**src/rtl/cache_region_ctr.sv**
```systemverilog
// cache_region_ctr: control/configuration slave for the data/instruction cache.
//
// Holds CTRL, STATUS and REGION_NUM programmable uncached address windows.
// Classifies the cache lookup address as IO/uncached. Queues and coalesces
// write-back and clear requests, and hands them to the cache core over a
// valid/ready handshake. A write-back is always issued before a clear.
//
// Ports:
//   clk, rest            clock, asynchronous active-high reset
//   s0_*                 register slave (word index = s0_address[31:2])
//   address              cache lookup address
//   isIOAddrBlock        lookup address is uncached
//   isEnableCache        cache enable (CTRL[16])
//   cmd/cmd_valid        command to cache core; cmd_ready accepts it
//   hit_pulse/miss_pulse cache hit/miss events (performance counters only)
//
// Word map: 0 CTRL, 1 STATUS, 2+2i / 3+2i region i low / high bound,
//           2+2*REGION_NUM HIT, 3+2*REGION_NUM MISS. Other indices read 0.
//
// Optional feature macro: CACHE_CTR_PERF_EN enables the saturating 32-bit
// HIT/MISS counters. Without it both indices read 0 and the pulses are ignored.

`ifndef CACHE_CTR_CMD_WB
`define CACHE_CTR_CMD_WB 3'd1
`endif
`ifndef CACHE_CTR_CMD_CLEAR
`define CACHE_CTR_CMD_CLEAR 3'd2
`endif

module cache_region_ctr #(
    parameter int REGION_NUM = 4,
    parameter int GRAN_BITS  = 10,
    parameter int CNT_WIDTH  = 8
) (
    input  logic        clk,
    input  logic        rest,
    input  logic [31:0] s0_address,
    input  logic [3:0]  s0_byteEnable,
    input  logic        s0_read,
    output logic [31:0] s0_readData,
    input  logic        s0_write,
    input  logic [31:0] s0_writeData,
    output logic        s0_waitRequest,
    output logic        s0_readDataValid,
    input  logic [31:0] address,
    output logic        isIOAddrBlock,
    output logic        isEnableCache,
    output logic [2:0]  cmd,
    output logic        cmd_valid,
    input  logic        cmd_ready,
    input  logic        hit_pulse,
    input  logic        miss_pulse
);

    localparam int BW = 32 - GRAN_BITS;

    // state    | meaning
    // ST_IDLE  | no command on the bus; picks the next pending request
    // ST_ISSUE | cmd/cmd_valid held until cmd_ready
    typedef enum logic {ST_IDLE, ST_ISSUE} state_t;

    logic [29:0] word_idx;
    assign word_idx = s0_address[31:2];

    logic [REGION_NUM-1:0] reg_en_q, reg_en_d;
    logic                  cache_en_q, cache_en_d;
    logic [BW-1:0]         lo_q [REGION_NUM];
    logic [BW-1:0]         lo_d [REGION_NUM];
    logic [BW-1:0]         hi_q [REGION_NUM];
    logic [BW-1:0]         hi_d [REGION_NUM];
    logic                  pend_wb_q, pend_wb_d;
    logic                  pend_clr_q, pend_clr_d;
    logic [2:0]            cmd_q, cmd_d;
    logic                  cmd_valid_q, cmd_valid_d;
    logic [CNT_WIDTH-1:0]  cnt_q, cnt_d;
    state_t                state_q, state_d;
    logic [31:0]           rdata_q, rdata_d;
    logic                  rvalid_q, rvalid_d;

    logic        set_wb, set_clr, done_wb, done_clr, busy;
    logic [31:0] rd_mux;

    logic unused_ok;
    assign unused_ok = ^{s0_byteEnable, s0_address, address, s0_writeData};

    // Register writes and request capture
    always_comb begin
        reg_en_d   = reg_en_q;
        cache_en_d = cache_en_q;
        lo_d       = lo_q;
        hi_d       = hi_q;
        set_wb     = 1'b0;
        set_clr    = 1'b0;
        if (s0_write) begin
            if (word_idx == 30'd0) begin
                reg_en_d   = s0_writeData[REGION_NUM-1:0];
                cache_en_d = s0_writeData[16];
                set_wb     = s0_writeData[17];
                // Disabling the cache implies its contents must be cleared.
                set_clr    = s0_writeData[18] | (cache_en_q & ~s0_writeData[16]);
            end
            for (int i = 0; i < REGION_NUM; i++) begin
                if (word_idx == 30'(2 + 2 * i)) lo_d[i] = s0_writeData[31:GRAN_BITS];
                if (word_idx == 30'(3 + 2 * i)) hi_d[i] = s0_writeData[31:GRAN_BITS];
            end
        end
    end

    // Command sequencer
    always_comb begin
        state_d     = state_q;
        cmd_d       = cmd_q;
        cmd_valid_d = cmd_valid_q;
        cnt_d       = cnt_q;
        done_wb     = 1'b0;
        done_clr    = 1'b0;
        case (state_q)
            ST_IDLE: begin
                if (pend_wb_q) begin
                    cmd_d       = `CACHE_CTR_CMD_WB;
                    cmd_valid_d = 1'b1;
                    state_d     = ST_ISSUE;
                end else if (pend_clr_q) begin
                    cmd_d       = `CACHE_CTR_CMD_CLEAR;
                    cmd_valid_d = 1'b1;
                    state_d     = ST_ISSUE;
                end
            end
            ST_ISSUE: begin
                if (cmd_ready) begin
                    cmd_valid_d = 1'b0;
                    state_d     = ST_IDLE;
                    cnt_d       = cnt_q + CNT_WIDTH'(1);
                    if (cmd_q == `CACHE_CTR_CMD_WB) done_wb = 1'b1;
                    else                            done_clr = 1'b1;
                end
            end
            default: state_d = ST_IDLE;
        endcase
        // A new request arriving with the completion keeps the flag set.
        pend_wb_d  = (pend_wb_q  & ~done_wb)  | set_wb;
        pend_clr_d = (pend_clr_q & ~done_clr) | set_clr;
    end

    assign busy = cmd_valid_q | pend_wb_q | pend_clr_q;

`ifdef CACHE_CTR_PERF_EN
    localparam int HIT_IDX  = 2 + 2 * REGION_NUM;
    localparam int MISS_IDX = 3 + 2 * REGION_NUM;

    logic [31:0] hit_q, hit_d, miss_q, miss_d;
    logic        perf_clr;

    always_comb begin
        perf_clr = s0_write && ((word_idx == 30'(HIT_IDX)) || (word_idx == 30'(MISS_IDX)));
        hit_d    = hit_q;
        miss_d   = miss_q;
        if (perf_clr) begin
            hit_d  = '0;
            miss_d = '0;
        end else begin
            if (hit_pulse  && (hit_q  != 32'hFFFF_FFFF)) hit_d  = hit_q  + 32'd1;
            if (miss_pulse && (miss_q != 32'hFFFF_FFFF)) miss_d = miss_q + 32'd1;
        end
    end

    always_ff @(posedge clk or posedge rest) begin
        if (rest) begin
            hit_q  <= '0;
            miss_q <= '0;
        end else begin
            hit_q  <= hit_d;
            miss_q <= miss_d;
        end
    end
`else
    logic unused_perf;
    assign unused_perf = hit_pulse ^ miss_pulse;
`endif

    // Read mux on current register values (same-cycle write is not visible)
    always_comb begin
        rd_mux = '0;
        if (word_idx == 30'd0) begin
            rd_mux[REGION_NUM-1:0] = reg_en_q;
            rd_mux[16]             = cache_en_q;
        end else if (word_idx == 30'd1) begin
            rd_mux[0]              = busy;
            rd_mux[1]              = pend_wb_q;
            rd_mux[2]              = pend_clr_q;
            rd_mux[8 +: CNT_WIDTH] = cnt_q;
        end
        for (int i = 0; i < REGION_NUM; i++) begin
            if (word_idx == 30'(2 + 2 * i)) rd_mux = {lo_q[i], {GRAN_BITS{1'b0}}};
            if (word_idx == 30'(3 + 2 * i)) rd_mux = {hi_q[i], {GRAN_BITS{1'b0}}};
        end
`ifdef CACHE_CTR_PERF_EN
        if (word_idx == 30'(HIT_IDX))  rd_mux = hit_q;
        if (word_idx == 30'(MISS_IDX)) rd_mux = miss_q;
`endif
        rdata_d  = s0_read ? rd_mux : rdata_q;
        rvalid_d = s0_read;
    end

    // Uncached classification; lo > hi never matches, so it is an empty window.
    always_comb begin
        isIOAddrBlock = address[31];
        for (int i = 0; i < REGION_NUM; i++) begin
            if (reg_en_q[i] && (lo_q[i] <= address[31:GRAN_BITS]) &&
                (address[31:GRAN_BITS] <= hi_q[i]))
                isIOAddrBlock = 1'b1;
        end
    end

    always_ff @(posedge clk or posedge rest) begin
        if (rest) begin
            reg_en_q    <= '0;
            cache_en_q  <= 1'b1;
            for (int i = 0; i < REGION_NUM; i++) begin
                lo_q[i] <= '0;
                hi_q[i] <= '0;
            end
            pend_wb_q   <= 1'b0;
            pend_clr_q  <= 1'b0;
            cmd_q       <= `CACHE_CTR_CMD_WB;
            cmd_valid_q <= 1'b0;
            cnt_q       <= '0;
            state_q     <= ST_IDLE;
            rdata_q     <= '0;
            rvalid_q    <= 1'b0;
        end else begin
            reg_en_q    <= reg_en_d;
            cache_en_q  <= cache_en_d;
            lo_q        <= lo_d;
            hi_q        <= hi_d;
            pend_wb_q   <= pend_wb_d;
            pend_clr_q  <= pend_clr_d;
            cmd_q       <= cmd_d;
            cmd_valid_q <= cmd_valid_d;
            cnt_q       <= cnt_d;
            state_q     <= state_d;
            rdata_q     <= rdata_d;
            rvalid_q    <= rvalid_d;
        end
    end

    assign s0_readData      = rdata_q;
    assign s0_readDataValid = rvalid_q;
    assign s0_waitRequest   = 1'b0;
    assign isEnableCache    = cache_en_q;
    assign cmd              = cmd_q;
    assign cmd_valid        = cmd_valid_q;

endmodule
```
**config.mk**
```make
export PLATFORM = asap7
export DESIGN_NAME = cache_region_ctr
export DESIGN_NICKNAME = d
export VERILOG_FILES = /design/src/rtl/cache_region_ctr.sv
export SDC_FILE = /design/constraint.sdc
export NUM_CORES = 1
export LEC_CHECK = 0
export BUFFER_PORTS_ARGS = -buffer_cell BUFx2_ASAP7_75t_R
export CAP_MARGIN = 15
export CORE_MARGIN = 1.2
export CORE_UTILIZATION = 48
export CORNER = TC
export CTS_CLUSTER_DIAMETER = 50
export DETAILED_ROUTE_END_ITERATION = 12
export GPL_TIMING_DRIVEN = 0
export PLACE_DENSITY = 0.68
export REMOVE_ABC_BUFFERS = 1
export SYNTH_ARGS = -nofsm -noshare
export SYNTH_HDL_FRONTEND = slang
export SYNTH_SLANG_ARGS = --single-unit
```
**constraint.sdc**
```tcl
# times in ps, capacitances in fF
create_clock -name clk -period 1490 [get_ports clk]
set_clock_uncertainty 20 [all_clocks]
set_input_delay 298 -clock clk [delete_from_list [all_inputs] [get_ports clk]]
set_output_delay 298 -clock clk [all_outputs]
set_load 5 [all_outputs]
```
## Word level (Yosys, flattened, before mapping)

Cells that the tools add are included.

| cells by class | value |
|---|---|
| equality and inequality tests | 12 |
| bitwise operators | 12 |
| multiply operators | 0 |
| muxes and demuxes | 38 |
| reductions and logical operators | 22 |
| $add $sub $neg | 1 |
| div/mod/pow operators | 0 |
| magnitude comparators | 8 |
| shift operators | 0 |

Operator list:

| operator | count |
|---|---|
| $mux 32 | 8 |
| $le 22x22->1 | 8 |
| $eq 30x3->1 const B | 4 |
| $eq 30x2->1 const B | 2 |
| $eq 30x4->1 const B | 2 |
| $eq 30x1->1 const B | 1 |
| $logic_not 30->1 | 1 |
| $reduce_and 2->1 | 12 |
| $mux 1 | 22 |
| $mux 8 | 2 |
| $mux 3 | 4 |
| $add 8x1->8 const B | 1 |
| $logic_and 1x1->1 | 8 |
| $or 1x1->1 | 5 |
| $not 1->1 | 4 |
| $pmux 1 s2 | 2 |
| $and 1x1->1 | 3 |
| $eq 3x1->1 const B | 1 |
| $ne 3x3->1 const B | 1 |
| $ne 2x2->1 const B | 1 |
| $reduce_bool 2->1 | 1 |

| word-level totals | value |
|---|---|
| memories kept | 0 |
| word-level logic and storage cells | 111 |
| input port bits | 107 |
| memory bits (writable) | 0 |
| memory bits (read-only) | 0 |
| latch bits | 0 |
| bits in registers | 229 |

## Longest topological paths before layout

Gate-level depths: netlist of the first run.

| logic depth | value |
|---|---|
| depth in word-level cells | 12 |
| gate-level depth with buffers | 10 |
| depth with buffers taken out | 7 |

## Worst setup path before layout of the first run

Ideal clock, no wire load.

| timing path | value |
|---|---|
| kind | input -> output |
| from | input address[27] |
| to | output isIOAddrBlock |
| buffers on the path | 1 |
| stages on the path | 8 |
| arrival time | 608.0 ps |
| slack | 564.0 ps |
| cells stage by stage | BUFx2 > XNOR2x2 > OR5x1 > OR3x1 > OA211x2 > OA211x2 > OA22x2 > OR5x1 |

| between the ends | value |
|---|---|
| word-level cells in the longest chain between the ends | 7 |

Ends and longest elaborated chain:

| what | RTL line | source |
|---|---|---|
| from (decl) | 45 | `input logic [31:0] address,` |
| $le 22x22->1 | 209 | `if (reg_en_q[i] && (lo_q[i] <= address[31:GRAN_BITS]) &&` |
| $logic_and 1x1->1 (2 in series) | 209 |  |
| $mux 1 (3 in series) | 209 |  |
| $mux 1 * | 209 |  |
| to (decl) | 46 | `output logic isIOAddrBlock,` |

Mark *: on every way between the ends. The rest lies on a longest branch, timed or not.

## Worst setup path in the final report of the first run

Same ends and word-level chain as after synthesis.

==> results of run 1 <==
-- flip-flops by register name (all words and copies together), names as in the netlist --
register	flops
cnt_q	8
pend_clr_q	1
reg_en_q	4
state_q	1
s0_readDataValid	1
hi_q	88
isEnableCache	1
s0_readData	28
lo_q	88
cmd_valid	1
cmd	2
pend_wb_q	1
-- per-layer routing --
metal / track usage (%) / up-vias / wire length [µm]
M3: 25.1 / 1136 / 3000
M2: 28.4 / 9772 / 2140
M6: 0 / 0 / 0
M5: 1.79 / 0 / 138
M4: 2.24 / 127 / 614
M7: 0 / - / 0
M1: - / 5812 / -
-- worst register-to-register path: stages (launching register included) --
cell and delay, ps:
DFFASRHQNx1_ASAP7_75t_R 66, INVx1_ASAP7_75t_R 36, NAND2x1_ASAP7_75t_R 25, OR4x1_ASAP7_75t_R 55
OR3x1_ASAP7_75t_R 41, OR2x2_ASAP7_75t_R 30, NOR2x1_ASAP7_75t_R 12, XNOR2x2_ASAP7_75t_R 25
-- worst paths after layout --
check | from | to | cells past startpoint
setup / recovery | address[27] | isIOAddrBlock | 9
setup reg to reg | state_q | cnt_q[7] | 7
hold / removal | s0_readData[16] | s0_readData[16] | 1
hold reg to reg | s0_readData[16] | s0_readData[16] | 1
min in group asynchronous | rest | s0_readDataValid | 2
max in group asynchronous | rest | hi_q[77] | 4
-- stage by stage --
| stage | total power [mW] | cell area [µm²] |
|---|---|---|
| 2_1_floorplan | 0.205 | 223 |
| 5_1_grt | 0.369 | 247 |
| 6_report | 0.360 | 247 |
| 4_1_cts | 0.361 | 247 |
| 3_3_place_gp | 0.225 | 237 |
| 3_5_place_dp | 0.224 | 241 |
-- cell type report --
cell class | instances | area [µm²]
inverters | 60 | 2.67
flip-flops and latches | 224 | 84.9
repair buffers | 134 | 12.8
clock inverters | 5 | 0.744
well taps | 158 | 4.61
tie cells | 230 | 10.1
clock buffers | 20 | 4.97
multi-input cells | 1133 | 126
fillers | 2439 | 212
-- logic make-up after synthesis --
group,Yosys count,share of synthesized area [%]
fa+ha+maj,37,2.18
buf+inv,185,5.53
flops,224,38.0
compound gates,524,27.7
other cells,2,0.0392
xor+xnor,100,7.19
simple gates,472,19.4
-- synthesized netlist by cell type (29+ instances only) --
master / count
AND2x2_ASAP7_75t_R: 48
AO21x1_ASAP7_75t_R: 63
AO22x1_ASAP7_75t_R: 30
BUFx2_ASAP7_75t_R: 103
DFFASRHQNx1_ASAP7_75t_R: 224
INVx1_ASAP7_75t_R: 60
MAJx2_ASAP7_75t_R: 37
NAND2x1_ASAP7_75t_R: 200
OA211x2_ASAP7_75t_R: 43
OA21x2_ASAP7_75t_R: 222
OR2x2_ASAP7_75t_R: 67
OR3x1_ASAP7_75t_R: 33
OR4x1_ASAP7_75t_R: 29
XNOR2x2_ASAP7_75t_R: 54
XOR2x2_ASAP7_75t_R: 46
-- power breakdown --
group	switching, mW	total, mW	internal (mW)
sequential	0.00563	0.162	0.156
clock	0.0681	0.140	0.0714
combinational	0.0347	0.0592	0.0243
total	0.108	0.360	0.252
==> impl_metrics.tcl, run 1 <==
set metrics [dict create \
    run_status "completed" \
    timing.critical_path.max_delay_family "simple AND/OR/NAND/NOR gates" \
    area.growth.synth_to_final_pct 10.5 \
    critical_path.cell_chain "BUFx2, XNOR2x2, OR5x1, OR3x1, OA211x2, OA211x2, OA22x2, OR5x1, BUFx2" \
    setup_repair_after_global_routing_missed_its_margin "false" \
    crit_path_end_kind "output port" \
    finished_layout_cells 1964 \
    global_route_wire_length_before_repair_um 8670 \
    final-setup-viol-count 0 \
    netlist_area_um2 223 \
    maxSlewHeadroom_pct 6.67 \
    mostFrequentLayoutCells "224 x DFFASRHQNx1_ASAP7_75t_R, 224 x TIEHIx1_ASAP7_75t_R, 222 x OA21x2_ASAP7_75t_R" \
    dr.first_iter.drc_count 431 \
    cts_inserted_buffers 15 \
    initial_core_util_pct 48.7 \
    clock_tree.htree_level_count 1 \
    num_antenna_cells 0 \
    worstPathBufferInverterCount 2 \
    yosysWarningCount 1 \
    p_per_area_mw_per_mm2 1460 \
    cts_hold_buf 0 \
    via_count 16800 \
    die_h_um 24.0 \
    synth_top_area_share_pct 38.0 \
    drc 0 \
    clk-insertion-delay-late_ps 84 \
    timing.critical_path.arrival_ps 684 \
    avgViaCountPerCell 8.58 \
    ys_seq_elements 224 \
    leakagePower_nw 216 \
    synth_seq_area_share_pct 38.0 \
    final_net_count 1905 \
    setup.worst_path.start_class "primary input" \
    finalWeightedCongestion 0.588 \
    instance_count_after_placement_with_tap_cells_included 1939 \
    io_buffer_count 116 \
    timing.setup.critical_path_class "in2out" \
    layout-drive-gt1-share_pct 40.8 \
    crit_slowest_cell "OR5x1_ASAP7_75t_R" \
    worst-r2r-setup-slack_ps 1164 \
    via_count_of_the_first_global_routing_pass 14500 \
    avgSynthCellArea_um2 0.145 \
    clkTransAtPathRegs_ps 15 \
    fraction_of_registers_with_async_set_or_reset_after_synthesis_pct 100 \
    timing.final.crit_period_ps 1002 \
    max_cap_violations 0 \
    most_area_hungry_cell_type_in_the_yosys_netlist "DFFASRHQNx1_ASAP7_75t_R" \
    fin_worst_hold_slack_ps 35.9 \
    maximum_number_of_pins_on_one_net_before_global_route_repair 54 \
    root_buffer "BUFx8_ASAP7_75t_R" \
    drt_pre_antenna_iters 4 \
    row_count 79 \
    placeableCoreArea_um2 458 \
    postSynthCellCount 1544 \
    cts_num_sinks 224 \
    holdCritPathClass "reg2reg" \
    cts.path.max_buffers 3 \
    fmax_ghz 0.998 \
    drt-wirelength-per-cell_um 3.00 \
    grt_util_overall_pct 11.9 \
    die_width_um 24.0 \
    yosys.cell_types.count 41 \
    fin_tns_setup_ps 0 \
    period_share_pct 67.3 \
    dominantRegCellSynth "DFFASRHQNx1_ASAP7_75t_R" \
    post-route-util_pct 53.8 \
    tritoncts "built" \
    layout_setup_ws_ps 488 \
    finalWirelength_um 5890 \
    die_area_um2 574 \
    synth.top_cells.by_area "DFFASRHQNx1_ASAP7_75t_R 38%, OA21x2_ASAP7_75t_R 10%, NAND2x1_ASAP7_75t_R 7.8%, XNOR2x2_ASAP7_75t_R 3.9%, BUFx2_ASAP7_75t_R 3.4%" \
    route.antenna.remaining_nets 0 \
    overflow 0 \
    timing_worst_slew_pin_value_ps 299 \
    ir_drop_worst_case_vdd_mv 1.62 \
    cts.repair_timing.setup_buffer_count 0 \
    pre_cts_ws_ps 489 \
    hpwl_um 4170 \
    timing_hold_violations_final 0 \
    crit_fanout 16 \
    critical-path-max-stage-delay_ps 57 \
    cts_resized 0 \
    slew_viol_final 0 \
    ios 147 \
    critPathRequiredTime_ps 1172 \
]
Note: power is estimated with default switching activity, not from simulation.
==> inputs of run 2 (changes only) <==
PLACE_DENSITY = 0.71   (was 0.68)
clock period = 835 ps   (was 1490 ps; I/O delays follow)
==> run 2 against run 1 <==
  * First-iteration DRC count up 13%
  * Cell count about the same
  * Register-to-register slack got worse by 650 ps
  * Setup slack worse by 400 ps
  * Hold slack lost 0.20 ps
  * Combinational power increased by 77%
  * Design area about the same
  * Sequential share of layout area is essentially flat
  * Critical path depth is 3 lower
  * Highest routed layer unchanged
  * Clock power grew 78%
  * Routed wire length shrank 1.5%
==> impl_metrics.tcl, run 2 (synthesized netlist as in run 1, its figures left out) <==
set metrics [dict create \
    drt-wirelength-per-cell_um 2.96 \
    timing_hold_violations_final 0 \
    crit_path_end "hi_q[83]" \
    critical_path.cell_chain "BUFx2, INVx1, OR5x1, OR2x2, NAND2x1, OA21x2" \
    timing.setup.critical_path_class "in2reg" \
    worstReg2RegEnd "cnt_q[7]" \
    combinational_fraction_of_design_power_pct 16.4 \
    setup_repair_after_global_routing_missed_its_margin "false" \
    rr_worst_depth 7 \
    timing_worst_slew_pin_value_ps 287 \
    final_net_count 1904 \
    switching_pwr_mw 0.190 \
    clock_tree.htree_level_count 1 \
    crit_fanout 44 \
    route.antenna.remaining_nets 0 \
    cts_resized 0 \
    maximum_number_of_pins_on_one_net_before_global_route_repair 58 \
    slew_viol_final 0 \
    tritoncts "built" \
    initial_core_util_pct 48.7 \
    p_per_area_mw_per_mm2 2610 \
    root_buffer "BUFx8_ASAP7_75t_R" \
    cts.path.max_buffers 3 \
    timing.critical_path.max_delay_family "simple AND/OR/NAND/NOR gates" \
    cts_inserted_buffers 15 \
    totalPowerFinal_mw 0.643 \
    seq_power_share_pct 44.9 \
    fin_tns_setup_ps 0 \
    worst-r2r-setup-slack_ps 509 \
    setup.worst_path.start_class "primary input" \
    crit_path_end_kind "flop" \
    max_cap_violations 0 \
    row_count 79 \
    final-setup-viol-count 0 \
    dr.first_iter.drc_count 485 \
    num_antenna_cells 0 \
    share_clk_of_total_power_pct 38.8 \
    cts.repair_timing.setup_buffer_count 0 \
    mostFrequentLayoutCells "224 x DFFASRHQNx1_ASAP7_75t_R, 224 x TIEHIx1_ASAP7_75t_R, 222 x OA21x2_ASAP7_75t_R" \
    run_status "completed" \
    avgViaCountPerCell 8.54 \
    holdCritPathClass "reg2reg" \
    hpwl_um 4080 \
    timing.critical_path.arrival_ps 786 \
    critical-path-max-stage-delay_ps 159 \
    area.growth.synth_to_final_pct 10.5 \
    period_share_pct 89.1 \
    io_buffer_count 116 \
    drc 0 \
    finalWeightedCongestion 0.587 \
    clkTransAtPathRegs_ps 16 \
    fmax_ghz 1.34 \
    cell_internal_pwr_mw 0.453 \
    power_switching_share_pct 29.5 \
    layout-drive-gt1-share_pct 40.8 \
    worstPathBufferInverterCount 2 \
    die_h_um 24.0 \
    die_width_um 24.0 \
    finalWirelength_um 5800 \
    timing.final.crit_period_ps 744 \
    maxSlewHeadroom_pct 10.4 \
    leakagePower_nw 216 \
    die_area_um2 574 \
    critPathRequiredTime_ps 877 \
    clk-insertion-delay-late_ps 84 \
    cp-startpoint "s0_address[2]" \
    cts_num_sinks 224 \
    grt_util_overall_pct 11.6 \
    crit_slowest_cell "OR5x1_ASAP7_75t_R" \
    global_route_wire_length_before_repair_um 8550 \
    via_count_of_the_first_global_routing_pass 14400 \
    critical_path_cell_count 6 \
    worstReg2RegStart "state_q" \
    cts_hold_buf 0 \
    placeableCoreArea_um2 458 \
    overflow 0 \
    ios 147 \
    drt_pre_antenna_iters 4 \
    ir_drop_worst_case_vdd_mv 2.44 \
    via_count 16800 \
]
[run 2: how the worst min path moves through the flow]
stage	from	endpoint	slack (ps)	depth (start not counted)
2_1_floorplan	s0_readData[16]	s0_readData[16]	34	1
3_3_place_gp	s0_readData[16]	s0_readData[16]	36	1
3_5_place_dp	s0_readData[16]	s0_readData[16]	36	1
4_1_cts	s0_readData[16]	s0_readData[16]	36	1
5_1_grt	s0_readData[16]	s0_readData[16]	37	1
6_report	s0_readData[16]	s0_readData[16]	36	1
[run 2: power by group through the flow]
stage | sequential, mW | clock [mW] | combinational, mW
after CTS | 0.289 | 0.251 | 0.105
after detailed placement | 0.295 | 0 | 0.105
after floorplan | 0.298 | 0 | 0.0670
after global placement | 0.301 | 0 | 0.100
after global routing | 0.289 | 0.260 | 0.110
final | 0.288 | 0.249 | 0.105
[run 2: area by class of cell]
cell class	instances	area (µm²)
fillers	2339	212
multi-input cells	1133	126
flip-flops and latches	224	84.9
repair buffers	133	12.8
tie cells	230	10.1
clock buffers	21	5.18
well taps	158	4.61
inverters	60	2.68
clock inverters	4	0.583
[run 2: worst register-to-register path: stages, from the launching register on]
cell and delay (ps):
DFFASRHQNx1_ASAP7_75t_R 65, INVx1_ASAP7_75t_R 37, NAND2x1_ASAP7_75t_R 26, OR4x1_ASAP7_75t_R 53
OR3x1_ASAP7_75t_R 39, OR2x2_ASAP7_75t_R 30, NOR2x1_ASAP7_75t_R 13, XNOR2x2_ASAP7_75t_R 25
[run 2: layer usage]
metal,track usage [%],vias to the layer above,wire length [µm]
M2,27.5,9615,2050
M7,0,-,0
M3,24.0,1189,2910
M5,2.48,0,190
M6,0,0,0
M4,2.83,152,659
M1,-,5810,-
[run 2: through the flow]
step	util [%]	hold slack, ps	cells	setup slack (ps)	area [µm²]
floorplan	-	33.7	1647	-204	223
global placement	51.6	36.5	1921	-495	237
detailed placement	52.6	36.3	1938	30.0	241
CTS	53.8	36.0	1963	98.5	247
global route	53.8	37.0	1963	87.2	247
finish	53.8	35.6	1963	90.9	247
==> inputs of run 3 (changes only) <==
CORE_ASPECT_RATIO = 1.2   (was default)
==> run 3 against run 2 <==
  * Clock-buffer cell count down 2
  * Via count down 0.44%
  * Critical path type unchanged
  * First-iteration DRC count decreased by 7.0%
  * Largest power group unchanged
==> impl_metrics.tcl, run 3 (synthesized netlist as in run 1, its figures left out) <==
set metrics [dict create \
    finalWirelength_um 5740 \
    cp-startpoint "s0_address[2]" \
    period_share_pct 89.9 \
    worstReg2RegStart "state_q" \
    multiInputGateArea_um2 126 \
    fin_worst_hold_slack_ps 35.5 \
    ir_drop_worst_case_vdd_mv 1.68 \
    setup_repair_after_global_routing_missed_its_margin "false" \
    cts_inserted_buffers 15 \
    via_count_of_the_first_global_routing_pass 14700 \
    fmax_ghz 1.33 \
    timing.setup.critical_path_class "in2reg" \
    layout.filler_cells 2349 \
    cts_hold_buf 0 \
    hpwl_um 4090 \
    drt-wirelength-per-cell_um 2.90 \
    avgViaCountPerCell 8.44 \
    worstPathBufferInverterCount 2 \
    finalWeightedCongestion 0.607 \
    worstReg2RegEnd "cnt_q[7]" \
    ios 147 \
    crit_slowest_cell "OR5x1_ASAP7_75t_R" \
    hold-path-endpoint "s0_readData[16]" \
    initial_core_util_pct 49.0 \
    die_h_um 26.0 \
    maximum_number_of_pins_on_one_net_before_global_route_repair 57 \
    worst-r2r-setup-slack_ps 508 \
    timing.hold.worst_path_depth 1 \
    drt_pre_antenna_iters 4 \
    layout-drive-gt1-share_pct 40.8 \
    die_area_um2 575 \
    max_cap_violations 0 \
    holdCritPathClass "reg2reg" \
    row_count 86 \
    mostFrequentLayoutCells "224 x DFFASRHQNx1_ASAP7_75t_R, 224 x TIEHIx1_ASAP7_75t_R, 222 x OA21x2_ASAP7_75t_R" \
    clock_tree.htree_level_count 1 \
    placed_cell_area_um2 241 \
    timing_worst_slew_pin_value_ps 281 \
    clkTransAtPathRegs_ps 16 \
    cts_num_sinks 224 \
    maxSlewHeadroom_pct 12.3 \
    placeableCoreArea_um2 455 \
    global_route_wire_length_before_repair_um 8460 \
    run_status "completed" \
    critical_path.cell_chain "BUFx2, INVx1, OR5x1, OR2x2, NAND2x1, OA21x2" \
    clk-insertion-delay-late_ps 83 \
    route.antenna.remaining_nets 0 \
    slew_viol_final 0 \
    crit_fanout 44 \
    critical_path_cell_count 6 \
    final-setup-viol-count 0 \
    cts.path.max_buffers 3 \
    io_buffer_count 116 \
    timing_hold_violations_final 0 \
    die_width_um 22.1 \
    leakagePower_nw 216 \
    final_net_count 1905 \
    area.growth.synth_to_final_pct 10.8 \
    timing.critical_path.max_delay_family "simple AND/OR/NAND/NOR gates" \
    root_buffer "BUFx8_ASAP7_75t_R" \
    drc 0 \
    final_cell_area_um2 247 \
    grt_util_overall_pct 11.7 \
    via_count 16700 \
    cts.repair_timing.setup_buffer_count 0 \
    setup.worst_path.start_class "primary input" \
    timing.final.crit_period_ps 751 \
    tritoncts "built" \
    hold_start "s0_readData[16]" \
    overflow 0 \
    critPathRequiredTime_ps 877 \
    timing.critical_path.arrival_ps 793 \
    dr.first_iter.drc_count 451 \
    rr_worst_depth 7 \
    final-seq-area_um2 84.9 \
    cts_resized 0 \
    crit_path_end_kind "flop" \
    num_antenna_cells 0 \
    critical-path-max-stage-delay_ps 160 \
    p_per_area_mw_per_mm2 2610 \
]
run 3: per-layer routing:
metal	vias to the layer above	wire length, µm	GRT usage, %
M6	0	0	0
M2	9561	1910	25.9
M3	1185	3020	26.0
M7	-	0	0
M5	0	195	2.72
M4	136	609	1.95
M1	5811	-	-
run 3: area by class of cell:
class / instances / area share, %
clock inverter: 5 / 0.383
inverter: 60 / 1.08
sequential: 224 / 34.3
multi-input combinational: 1133 / 50.9
tap: 172 / 2.03
clock buffer: 19 / 2.03
tie: 230 / 4.07
timing repair buffer: 134 / 5.17
run 3: worst max-delay path by stage:
| stage | endpoint | slack [ps] |
|---|---|---|
| 2_1_floorplan | cmd[0] | -204 |
| 3_3_place_gp | isEnableCache | -479 |
| 3_5_place_dp | hi_q[79] | 27 |
| 4_1_cts | isIOAddrBlock | 93 |
| 5_1_grt | hi_q[76] | 85 |
| 6_report | hi_q[77] | 84 |
run 3: report_power, final:
part           internal, mW  total (mW)  switching, mW
registers             0.278       0.288         0.0102
logic                0.0435       0.105         0.0614
clock network         0.131       0.253          0.122
total                 0.452       0.646          0.194
run 3: metrics by stage:
stage,setup TNS [ps],std cells,power [mW],worst slack [ps],utilization (%)
floorplan,-408,1647,0.365,-204,-
global placement,-37631,1935,0.401,-479,52.1
detailed placement,0,1953,0.399,26.5,53.0
CTS,0,1977,0.646,92.7,54.3
global route,0,1977,0.661,84.8,54.3
finish,0,1977,0.646,84.2,54.3
